==> src/rtl/fixed_point_iter_mult_pkg.sv <==
// Shared types and sizing helpers for the iterative fixed-point multiplier.
package fixed_point_iter_mult_pkg;

   // Controller state encoding; 2'd3 is unused and recovers to IDLE.
   typedef enum logic [1:0] {
      IDLE = 2'd0,
      CALC = 2'd1,
      DONE = 2'd2
   } state_e;

   // Iteration counter width: wide enough to hold n-1 with one bit of headroom.
   function automatic int unsigned cnt_width(input int unsigned n);
      return $clog2(n) + 1;
   endfunction

endpackage

==> src/rtl/fixed_point_iter_mult_ctrl.sv <==
// Sequencer for the iterative multiplier: FSM, iteration counter, handshake decode.
module fixed_point_iter_mult_ctrl
   import fixed_point_iter_mult_pkg::*;
#(
   parameter int unsigned n = 32
) (
   input  logic clk,
   input  logic reset,
   input  logic recv_val_i,
   input  logic send_rdy_i,
   output logic recv_rdy_o,
   output logic send_val_o,
   output logic calc_o,
   output logic last_o
);

   localparam int unsigned CW = cnt_width(n);

   state_e          state;
   state_e          next_state;
   logic [CW-1:0]   cnt_q;
   logic [CW-1:0]   cnt_d;

   // State and counter registers with synchronous reset.
   always_ff @(posedge clk) begin
      if (reset) begin
         state <= IDLE;
         cnt_q <= '0;
      end else begin
         state <= next_state;
         cnt_q <= cnt_d;
      end
   end

   // Next-state and counter update.
   always_comb begin
      next_state = state;
      cnt_d      = cnt_q;
      case (state)
         IDLE: begin
            if (recv_val_i) begin
               next_state = CALC;
               cnt_d      = '0;
            end
         end
         CALC: begin
            cnt_d = cnt_q + CW'(1);
            if (cnt_q == CW'(n - 1)) next_state = DONE;
         end
         DONE: begin
            if (send_rdy_i) next_state = IDLE;
         end
         default: next_state = IDLE;
      endcase
   end

   assign recv_rdy_o = (state == IDLE);
   assign send_val_o = (state == DONE);
   assign calc_o     = (state == CALC);
   assign last_o     = (state == CALC) && (cnt_q == CW'(n - 1));

endmodule

==> src/rtl/fixed_point_iter_mult.sv <==
// Iterative shift-add fixed-point multiplier, one multiplier bit per cycle.
module fixed_point_iter_mult
   import fixed_point_iter_mult_pkg::*;
#(
   parameter int unsigned n    = 32,
   parameter int unsigned d    = 16,
   parameter bit          sign = 1'b0
) (
   input  logic         clk,
   input  logic         reset,
   output logic         recv_rdy,
   input  logic         recv_val,
   input  logic [n-1:0] a,
   input  logic [n-1:0] b,
   input  logic         send_rdy,
   output logic         send_val,
   output logic [n-1:0] c
);

   logic accept;
   logic calc;
   logic last;

   logic [2*n-1:0] a_q, a_d;
   logic [2*n-1:0] acc_q, acc_d;
   logic [n-1:0]   b_q, b_d;
   logic [n-1:0]   c_q, c_d;

   fixed_point_iter_mult_ctrl #(.n(n)) control (
      .clk        (clk),
      .reset      (reset),
      .recv_val_i (recv_val),
      .send_rdy_i (send_rdy),
      .recv_rdy_o (recv_rdy),
      .send_val_o (send_val),
      .calc_o     (calc),
      .last_o     (last)
   );

   assign accept = recv_val && recv_rdy;

   // Operand load on accept, then one shift-add (or final subtract) step per CALC cycle.
   always_comb begin
      a_d   = a_q;
      b_d   = b_q;
      acc_d = acc_q;
      c_d   = c_q;
      if (accept) begin
         a_d   = sign ? {{n{a[n-1]}}, a} : {{n{1'b0}}, a};
         b_d   = b;
         acc_d = '0;
      end else if (calc) begin
         if (b_q[0]) begin
            // The multiplier MSB carries negative weight in two's complement.
            acc_d = (sign && last) ? (acc_q - a_q) : (acc_q + a_q);
         end
         a_d = a_q << 1;
         b_d = b_q >> 1;
         if (last) c_d = acc_d[n+d-1:d];
      end
   end

   // Datapath registers; c holds the last result until the next completion.
   always_ff @(posedge clk) begin
      if (reset) begin
         a_q   <= '0;
         b_q   <= '0;
         acc_q <= '0;
         c_q   <= '0;
      end else begin
         a_q   <= a_d;
         b_q   <= b_d;
         acc_q <= acc_d;
         c_q   <= c_d;
      end
   end

   assign c = c_q;

endmodule

==> config.mk <==
export PLATFORM = ihp-sg13g2
export DESIGN_NAME = fixed_point_iter_mult
export DESIGN_NICKNAME = d
export VERILOG_FILES = /design/src/rtl/fixed_point_iter_mult_pkg.sv /design/src/rtl/fixed_point_iter_mult_ctrl.sv /design/src/rtl/fixed_point_iter_mult.sv
export SDC_FILE = /design/constraint.sdc
export NUM_CORES = 1
export LEC_CHECK = 0
export BUFFER_PORTS_ARGS = -buffer_cell sg13g2_buf_4
export CORE_UTILIZATION = 55
export DETAILED_ROUTE_END_ITERATION = 12
export PLACE_DENSITY = 0.76
export SYNTH_ARGS = -nofsm -noshare
export SYNTH_HDL_FRONTEND = slang
export SYNTH_HIERARCHICAL = 1
export SYNTH_SLANG_ARGS = --single-unit
==> constraint.sdc <==
create_clock -name clk -period 2.9 [get_ports clk]
set_input_delay 0.435 -clock clk [delete_from_list [all_inputs] [get_ports clk]]
set_output_delay 0.435 -clock clk [all_outputs]
set_load 0.1 [all_outputs]
==> flow_results.org, run 1 <==
** STA
- Setup violations remaining at the end of the flow were counted as 0.
- Setup repair after global routing left no endpoint under its margin.
- Final Critical Period :: 2.52 ns
- Max-fanout violation count :: 1
- The total count of max-transition violations in the final report is 0.
- Final-report hold violation count :: 0
- Slew at the pin with the worst max-slew slack :: 0.371 ns
- Final Worst Setup Slack :: 0.385 ns
- For this run, the top clock speed supported by timing is 0.398 GHz.
- Of the available clock period, the critical path in the final layout requires 0.867.
- In the final timing run, aggregate negative setup slack is 0 ns.
- Max-slew headroom at the worst pin :: 0.852
- Between clock sinks in the finished design, the worst skew comes to 0.00950 ns.

** Floorplanning
- Area inside the core boundary :: 36,600 µm²
- The die covers 52,400 µm².
- The die is 229 µm tall.
- The initial utilization of the core area, before any placement, comes to 0.566.
- In this run the core area contains 50 standard-cell rows.
- 102 I/O pins were placed.
- In this run the horizontal extent of the chip is 229 µm.
- The design received a total of 0 well taps at floorplan.

** Route
- Wire length on Metal2 :: 21.8 mm
- The routed layout has 10,500 vias.
- Total wirelength of the detailed-routed design :: 40.7 mm
- Detailed-routed wire length on Metal4 :: 1.23 mm
- Dividing the detail-routed wire length by the instance count gives 23.1 µm.
- Drc violations :: 0
- DRT iter0 DRCs :: 705
- Number of nets with antenna violations after routing :: 0
- Wire length on Metal3 :: 17.7 mm
- In the routed layout, each cell is associated on average with a via count of 5.94.
- Total iterations of the first detailed-routing run :: 5

** Placed design
- Buffers added on ports :: 101
- Before CTS, the worst setup slack after placement is 0.429 ns.
- HPWL after DPL :: 31.5 mm
- Final estimated routing congestion in global placement :: 0.531

** Yosys
- Portion of the post-synthesis area used by sequential elements :: 0.398
- Among all flip-flop cells after synthesis, the most frequent one is dfrbpq_1.
- Counting every instance in the synthesized netlist gives 1,477.
- Distinct cells, synth :: 37
- Largest cells by area after synthesis :: dfrbpq_1, nor2_1, a221oi_1
- Syn Area/Cell :: 14.0 µm²
- The largest total area in the synthesized netlist belongs to dfrbpq_1.
- Portion of synthesized cell area occupied by the leading cell type :: 0.398
- Synthesized flop and latch total :: 168
- The mapped netlist covers 20,700 µm².
- The Yosys step of the flow raised 4 warnings.

** Flow run
- Across the run, the number of max-cap violations was 0.

** GRT
- Number of global-route vias before repair :: 10,400
- Grt total ovfl :: 0
- Largest net degree at the start of global routing :: 17
- The number of antenna violations at the first check in global routing came to 0.
- Wire length of the first global-routing pass :: 64.8 mm
- Across every metal layer, demand over resource in global routing totals 0.103.

** Worst setup path
- Path type of the worst setup path :: flip-flop to flip-flop
- Among the stages of the critical path, the cell type that occurs most often is xor2_1.
- Master of the slowest instance on the critical path :: dfrbpq_1
- Of all nets on the critical path, the largest fanout is 7.
- The worst setup path is launched from a flip-flop.
- In this design, the largest share of critical-path delay is due to simple AND/OR/NAND/NOR gates.
- Crit path capture type :: flip-flop
- Crit path arrival time :: 2.76 ns
- Cell breakdown of the critical path :: buf_1 -> xor2_1 -> nand3_1 -> or3_1 -> nor3_1 -> a221oi_1 -> a21oi_2 -> or3_1 -> o21ai_1 -> o21ai_1 -> xor2_1 -> nand2_1 -> xor2_1 -> nor2_1
- Data required time at the worst endpoint :: 3.15 ns
- In this design, the stage delay of the slowest critical-path cell is 0.20 ns.
- The number of buffers and inverters on the critical path is 1.

** Cells and area
- Area taken by flip-flops and latches :: 8230 µm²
- For this run, the share of the core covered by cells in the final layout is 0.670.
- N_diodes :: 0
- Combined area of the multi-input logic cells :: 11,000 µm²
- Of the cells placed in the final design, the portion with a size suffix greater than 1 is 0.0931.
- Area added between synthesis and finish :: 18.3%
- For this run, the post-layout net count is 1,824.
- Filler cell count in the final layout :: 1,863

** Clocking
- The H-tree generated during clock tree synthesis spans 5 levels.
- After clock tree synthesis, the repair step resized 0 gates.
- Post-CTS timing repair inserted 0 buffers for setup.
- In this run the clock root is driven by a buf_8.
- Post-CTS Hold Buffers :: 0
- Counting the buffers created by CTS gives 49.
- TritonCTS built the clock tree.
- Max clock buf depth :: 3
- Clock-pin slew of the registers on the worst-case setup and hold paths :: 0.03 ns
- At the later pin of the worst-skew pair, clock insertion delay measures 0.38 ns.
- Clock net sink count :: 168

** Outcome
- Failing checks :: fanout limit
- The flow ran to the end, but the final reports show violations.

** Worst hold path
- The min-delay analysis places its worst path in the category primary input to flip-flop.

** Pwr
- Dividing total power by cell area gives a power density of 251 nW/µm².
- Leakage Power :: 885 nW
- Peak supply drop :: 0.0109 V
worst reg2reg max path: stages, from the launching register on:
cell and delay (ns):
dfrbpq_1 0.20, buf_1 0.17, xor2_1 0.15, nand3_1 0.19, or3_1 0.20, nor3_1 0.11, a221oi_1 0.20, a21oi_2 0.18
or3_1 0.20, o21ai_1 0.14, o21ai_1 0.19, xor2_1 0.17, nand2_1 0.10, xor2_1 0.13, nor2_1 0.06
stage by stage:
| stage | area, µm² | total power [mW] | hold WS [ns] | cells |
|---|---|---|---|---|
| floorplan | 21900 | 3.60 | 0.291 | 1643 |
| CTS | 24500 | 6.17 | 0.215 | 1762 |
| finish | 24500 | 6.16 | 0.235 | 1762 |
| global route | 24500 | 6.34 | 0.195 | 1762 |
| global placement | 22900 | 3.73 | 0.294 | 1705 |
| detailed placement | 22900 | 3.74 | 0.299 | 1705 |
worst paths after layout:
path / startpoint / to / slack, ns / depth (start not counted)
worst min-delay path: reset / a_q[30] / 0.24 / 2
worst max register to register: a_q[12] / acc_q[43] / 0.38 / 14
worst max-delay path: a_q[12] / acc_q[43] / 0.38 / 14
worst min register to register: c[22] / c[22] / 0.30 / 2
cells in the final DEF (no fill, tap or decap), drive strengths merged:
master  synthesis  layout
a21o           16      16
a21oi          99      99
a221oi         78      78
a22oi          18      18
and2           28      28
and3            7       7
and4            5       5
buf           159     270
dfrbpq        168     168
inv            26      34
mux2            6       6
nand2         106     106
nand2b         24      24
nand3          26      26
nand3b          9       9
nand4          11      11
nor2          255     255
nor2b          85      85
nor3          102     102
nor4            6       6
o21ai          73      73
or2            30      30
or3             6       6
or4             1       1
tiehi           2     168
xnor2          66      66
xor2           65      65
registers in the layout (all words and copies together) (netlist names):
| register | flops |
|---|---|
| control/state | 2 |
| control/cnt_q | 6 |
| a_q | 48 |
| c | 32 |
| b_q | 32 |
| acc_q | 48 |
layer usage:
metal,GRT usage,share of wire,up-vias
Metal3,0.162,0.44,252
Metal1,-,-,5500
Metal5,0,0.000074,-
Metal2,0.261,0.53,4716
Metal4,0.000334,0.030,2
synth_stat cells, types with 5 or more instances:
library cell	number
nor2_1	254
dfrbpq_1	168
buf_1	127
nand2_1	106
nor3_1	102
a21oi_1	95
nor2b_1	85
a221oi_1	78
o21ai_1	73
xnor2_1	66
xor2_1	65
or2_1	29
and2_1	28
nand3_1	26
inv_1	25
nand2b_1	23
buf_2	19
a22oi_1	18
a21o_1	15
nand4_1	11
buf_4	10
nand3b_1	9
and3_1	7
mux2_1	6
or3_1	6
and4_1	5
nor4_1	5
layout make-up:
cell class              instances  share of cell area
tie cells                     168              0.0498
clock buffers                  49              0.0614
inverters                      26             0.00600
clock inverters                 8             0.00178
repair buffers                221              0.0957
multi-input cells            1122               0.449
flip-flops and latches        168               0.336
power by group:
| part | switching, mW | internal [mW] |
|---|---|---|
| Clock | 0.787 | 1.64 |
| Sequential | 0.0580 | 3.23 |
| Combinational | 0.251 | 0.183 |
cells by family after synthesis:
kind of cell    share of synthesized area
compound gates                      0.150
flops                               0.398
mux                               0.00526
buf+inv                            0.0704
simple gates                        0.284
other cells                      0.000701
xor+xnor                           0.0919
No activity file was read; power rests on OpenSTA's default activity.
==> run 2, diff against run 1 <==
--- a/config.mk
+++ b/config.mk
@@ -6,9 +6,13 @@
 export NUM_CORES = 1
 export LEC_CHECK = 0
 export BUFFER_PORTS_ARGS = -buffer_cell sg13g2_buf_4
-export CORE_UTILIZATION = 55
+export CELL_PAD_IN_SITES_DETAIL_PLACEMENT = 1
+export CELL_PAD_IN_SITES_GLOBAL_PLACEMENT = 1
+export CORE_MARGIN = 24
+export CORE_UTILIZATION = 52
 export DETAILED_ROUTE_END_ITERATION = 12
-export PLACE_DENSITY = 0.76
+export PLACE_DENSITY_LB_ADDON = 0.1
+export RECOVER_POWER = 25
 export SYNTH_ARGS = -nofsm -noshare
 export SYNTH_HDL_FRONTEND = slang
 export SYNTH_HIERARCHICAL = 1
==> run 2 against run 1 <==
Against the previous run:
- the run still ends with fanout limit unresolved
- cell count about the same
- via count increased by 0.61%
- combinational power increased by 2%
- sequential cell count unchanged
- clock power about the same
- design area decreased by 1.1%
- worst hold slack improved by 0.011 ns
- routed wire length increased by 14%
- register-to-register slack got worse by 0.04 ns
- critical endpoint is now c[27]
- largest cell class unchanged
==> flow_results.org, run 2 (synthesis gave the netlist of run 1 again) <==
** Pwr
- Of the total power, the share spent switching nets is 0.179.
- Of the total power, combinational logic draws 0.072.
- IR analysis of the VDD net gives a maximum drop of 0.00411 V.
- Summed over all cells, the static leakage comes to 864 nW.
- Overall power consumption after layout is estimated at 6.16 mW.
- Net switching power of the design :: 1.10 mW
- Internal Power :: 5.06 mW
- Power density cells :: 255 nW/µm²
- Register share of total power :: 0.534
- The share of total power dissipated in the clock network is 0.394.

** STA
- Slew at the pin with the worst max-slew slack :: 0.465 ns
- The total count of max-transition violations in the final report came to 0.
- In the finished design, the share of the clock period the worst path needs comes to 0.880.
- On the final layout, the worst clock skew is 0.00667 ns.
- For the finished layout, the period the worst path requires is 2.55 ns.
- Fmax :: 0.392 GHz
- Max-fanout violation count :: 1
- Final Worst Setup Slack :: 0.349 ns
- Final count of negative-setup-slack endpoints :: 0
- Final-report hold violation count :: 0
- Setup repair after global routing left no endpoint under its margin.
- The worst pin sits at a relative slew slack of 0.814.
- TNS Setup :: 0 ns

** Route
- After the first detailed-routing iteration, the DRC count stood at 606.
- For this run, design rule violations remaining after detail routing come to 0.
- Dividing the detail-routed via count by the number of cells gives 5.98.
- Via total after detailed routing :: 10,500
- Total wirelength of the detailed-routed design :: 46.3 mm
- Total iterations of the first detailed-routing run :: 5
- Number of nets with antenna violations after routing :: 0
- Average wire per cell in the routed design :: 26.3 µm

** Floorplanning
- From bottom edge to top edge, the die measures 248 µm.
- Initial core utilization :: 0.529
- DIE WIDTH :: 248 µm
- In this run the count of I/O pins placed on the die edge is 102.
- Area inside the core boundary :: 39,200 µm²
- Std cell rows :: 52
- Number of well taps :: 0
- Full die area :: 61,300 µm²

** Placed design
- Counting tap cells, the placed design contains a total of 1,704 instances.
- Input and output buffers added on the ports amount to 101.
- Once detailed placement completed, the half-perimeter wirelength came to 35.5 mm.
- The congestion estimate from routability-driven global placement came to 0.492.
- Before CTS, the worst setup slack after placement is 0.406 ns.

** Cells and area
- Filler cell count in the final layout :: 2,718
- The library cell used most frequently in the layout, excluding fill and tap cells, is nor2_1.
- The largest registers in the layout are a_q (48), acc_q (48).
- Area taken by flip-flops and latches :: 8230 µm²
- Summing all multi-input logic gate instances after layout gives 11,000 µm².
- In the final layout, the share of cells above drive strength 1 is 0.0710.
- Total number of nets in the final design :: 1,823
- The count of cells in the finished layout, fillers not included, comes to 1,761.
- Most frequent cells in the layout :: nor2_1, dfrbpq_1, tiehi
- N_diodes :: 0
- Relative to the synthesized area, the layout overhead comes to 17.0%.

** Worst setup path
- At the worst endpoint, the required time is 3.15 ns.
- Master of the slowest instance on the critical path :: a221oi_1
- CP dominant cell by count :: o21ai_1
- Traced cell by cell, the critical path runs through a22oi_1 -> o21ai_1 -> a21oi_1 -> o21ai_1 -> a221oi_1 -> a21oi_2 -> or3_1 -> o21ai_1 -> o21ai_1 -> xor2_1 -> nand2_1 -> xor2_1 -> a21oi_1.
- Number of buffers and inverters on the critical path :: 0
- Worst Setup Start Kind :: flip-flop
- CP max FO :: 5
- Broken down by cell family, the worst path's largest delay share belongs to compound AO/OA/AOI/OAI gates.
- At the worst endpoint, the arrival time is 2.80 ns.
- Path type of the worst setup path :: flip-flop to flip-flop
- The worst setup path is captured at a flip-flop.
- CP max stage delay :: 0.41 ns

** Clocking
- Clock-pin slew of the registers on the worst-case setup and hold paths :: 0.03 ns
- Buffers inserted during clock tree synthesis total 49.
- Clock tree from TritonCTS :: done
- Once the clock tree was built, the resizer swapped 0 gates to a different size.
- The number of setup buffers added after CTS is 0.
- Deepest level of the CTS H-tree :: 5
- After clock tree synthesis, the flow added hold-fix buffers numbering 0.
- Clock latency on the worst-skew pair, taken at its later pin, is 0.37 ns.
- The clock passes through at most 3 buffers.
- The clock net in this run drives a total of 168 sinks.
- Clock tree root driver cell :: buf_8

** GRT
- For this run, the total global-route usage over all layers was measured as 0.101.
- The first global-routing pass estimated 74.3 mm of wire.
- Number of global-route vias before repair :: 11,200
- Entering global routing, the biggest net connects 17 pins.
- Global routing finished with a remaining overflow of 0.
- The number of antenna violations at the first check in global routing came to 0.

** Worst hold path
- The worst hold path belongs to the class primary input to flip-flop.

** Flow run
- Max-cap viol count :: 0

** Outcome
- The flow ran to the end, but the final reports show violations.
- The checks that failed: fanout limit.
-- run 2: changes by cell type in the layout (fill, tap and decap cells not counted), sizes merged --
cell	change
buf	-1
-- run 2: routing by layer --
metal	GRT usage	up-vias	routed length (µm)
Metal5	0	-	11
Metal4	0	4	902
Metal3	0.151	160	19200
Metal2	0.264	4859	26200
Metal1	-	5511	-
-- run 2: path summary, 6_finish.rpt --
check,slack [ns],to,cells past startpoint,from
max reg2reg,0.35,c[27],13,a_q[1]
min reg2reg,0.30,c[20],2,c[20]
max,0.35,c[27],13,a_q[1]
min,0.25,b_q[31],3,b[31]
-- run 2: tightest hold or removal path: stages --
cell and delay, ns:
buf_4 0.06, nand3_1 0.04, a21oi_1 0.05
-- run 2: final cells by class --
class                           count  share of cell area
Multi-Input combinational cell   1122               0.454
Sequential cell                   168               0.340
Timing Repair Buffer              220              0.0864
Clock buffer                       49              0.0621
Tie cell                          168              0.0503
Inverter                           26             0.00584
Clock inverter                      8             0.00180
-- run 2: power by group through the flow --
stage	clock, mW	sequential, mW	combinational [mW]
final	2.43	3.29	0.443
after global routing	2.58	3.30	0.495
after CTS	2.46	3.29	0.438
after detailed placement	0	3.32	0.432
after global placement	0	3.31	0.421
after floorplan	0	3.28	0.324
-- run 2: metrics by stage --
step | util | area (µm²) | hold slack (ns)
finish | 0.618 | 24200 | 0.246
global route | 0.618 | 24200 | 0.209
CTS | 0.625 | 24500 | 0.217
detailed placement | 0.585 | 22900 | 0.303
global placement | 0.585 | 22900 | 0.289
floorplan | - | 21900 | 0.291
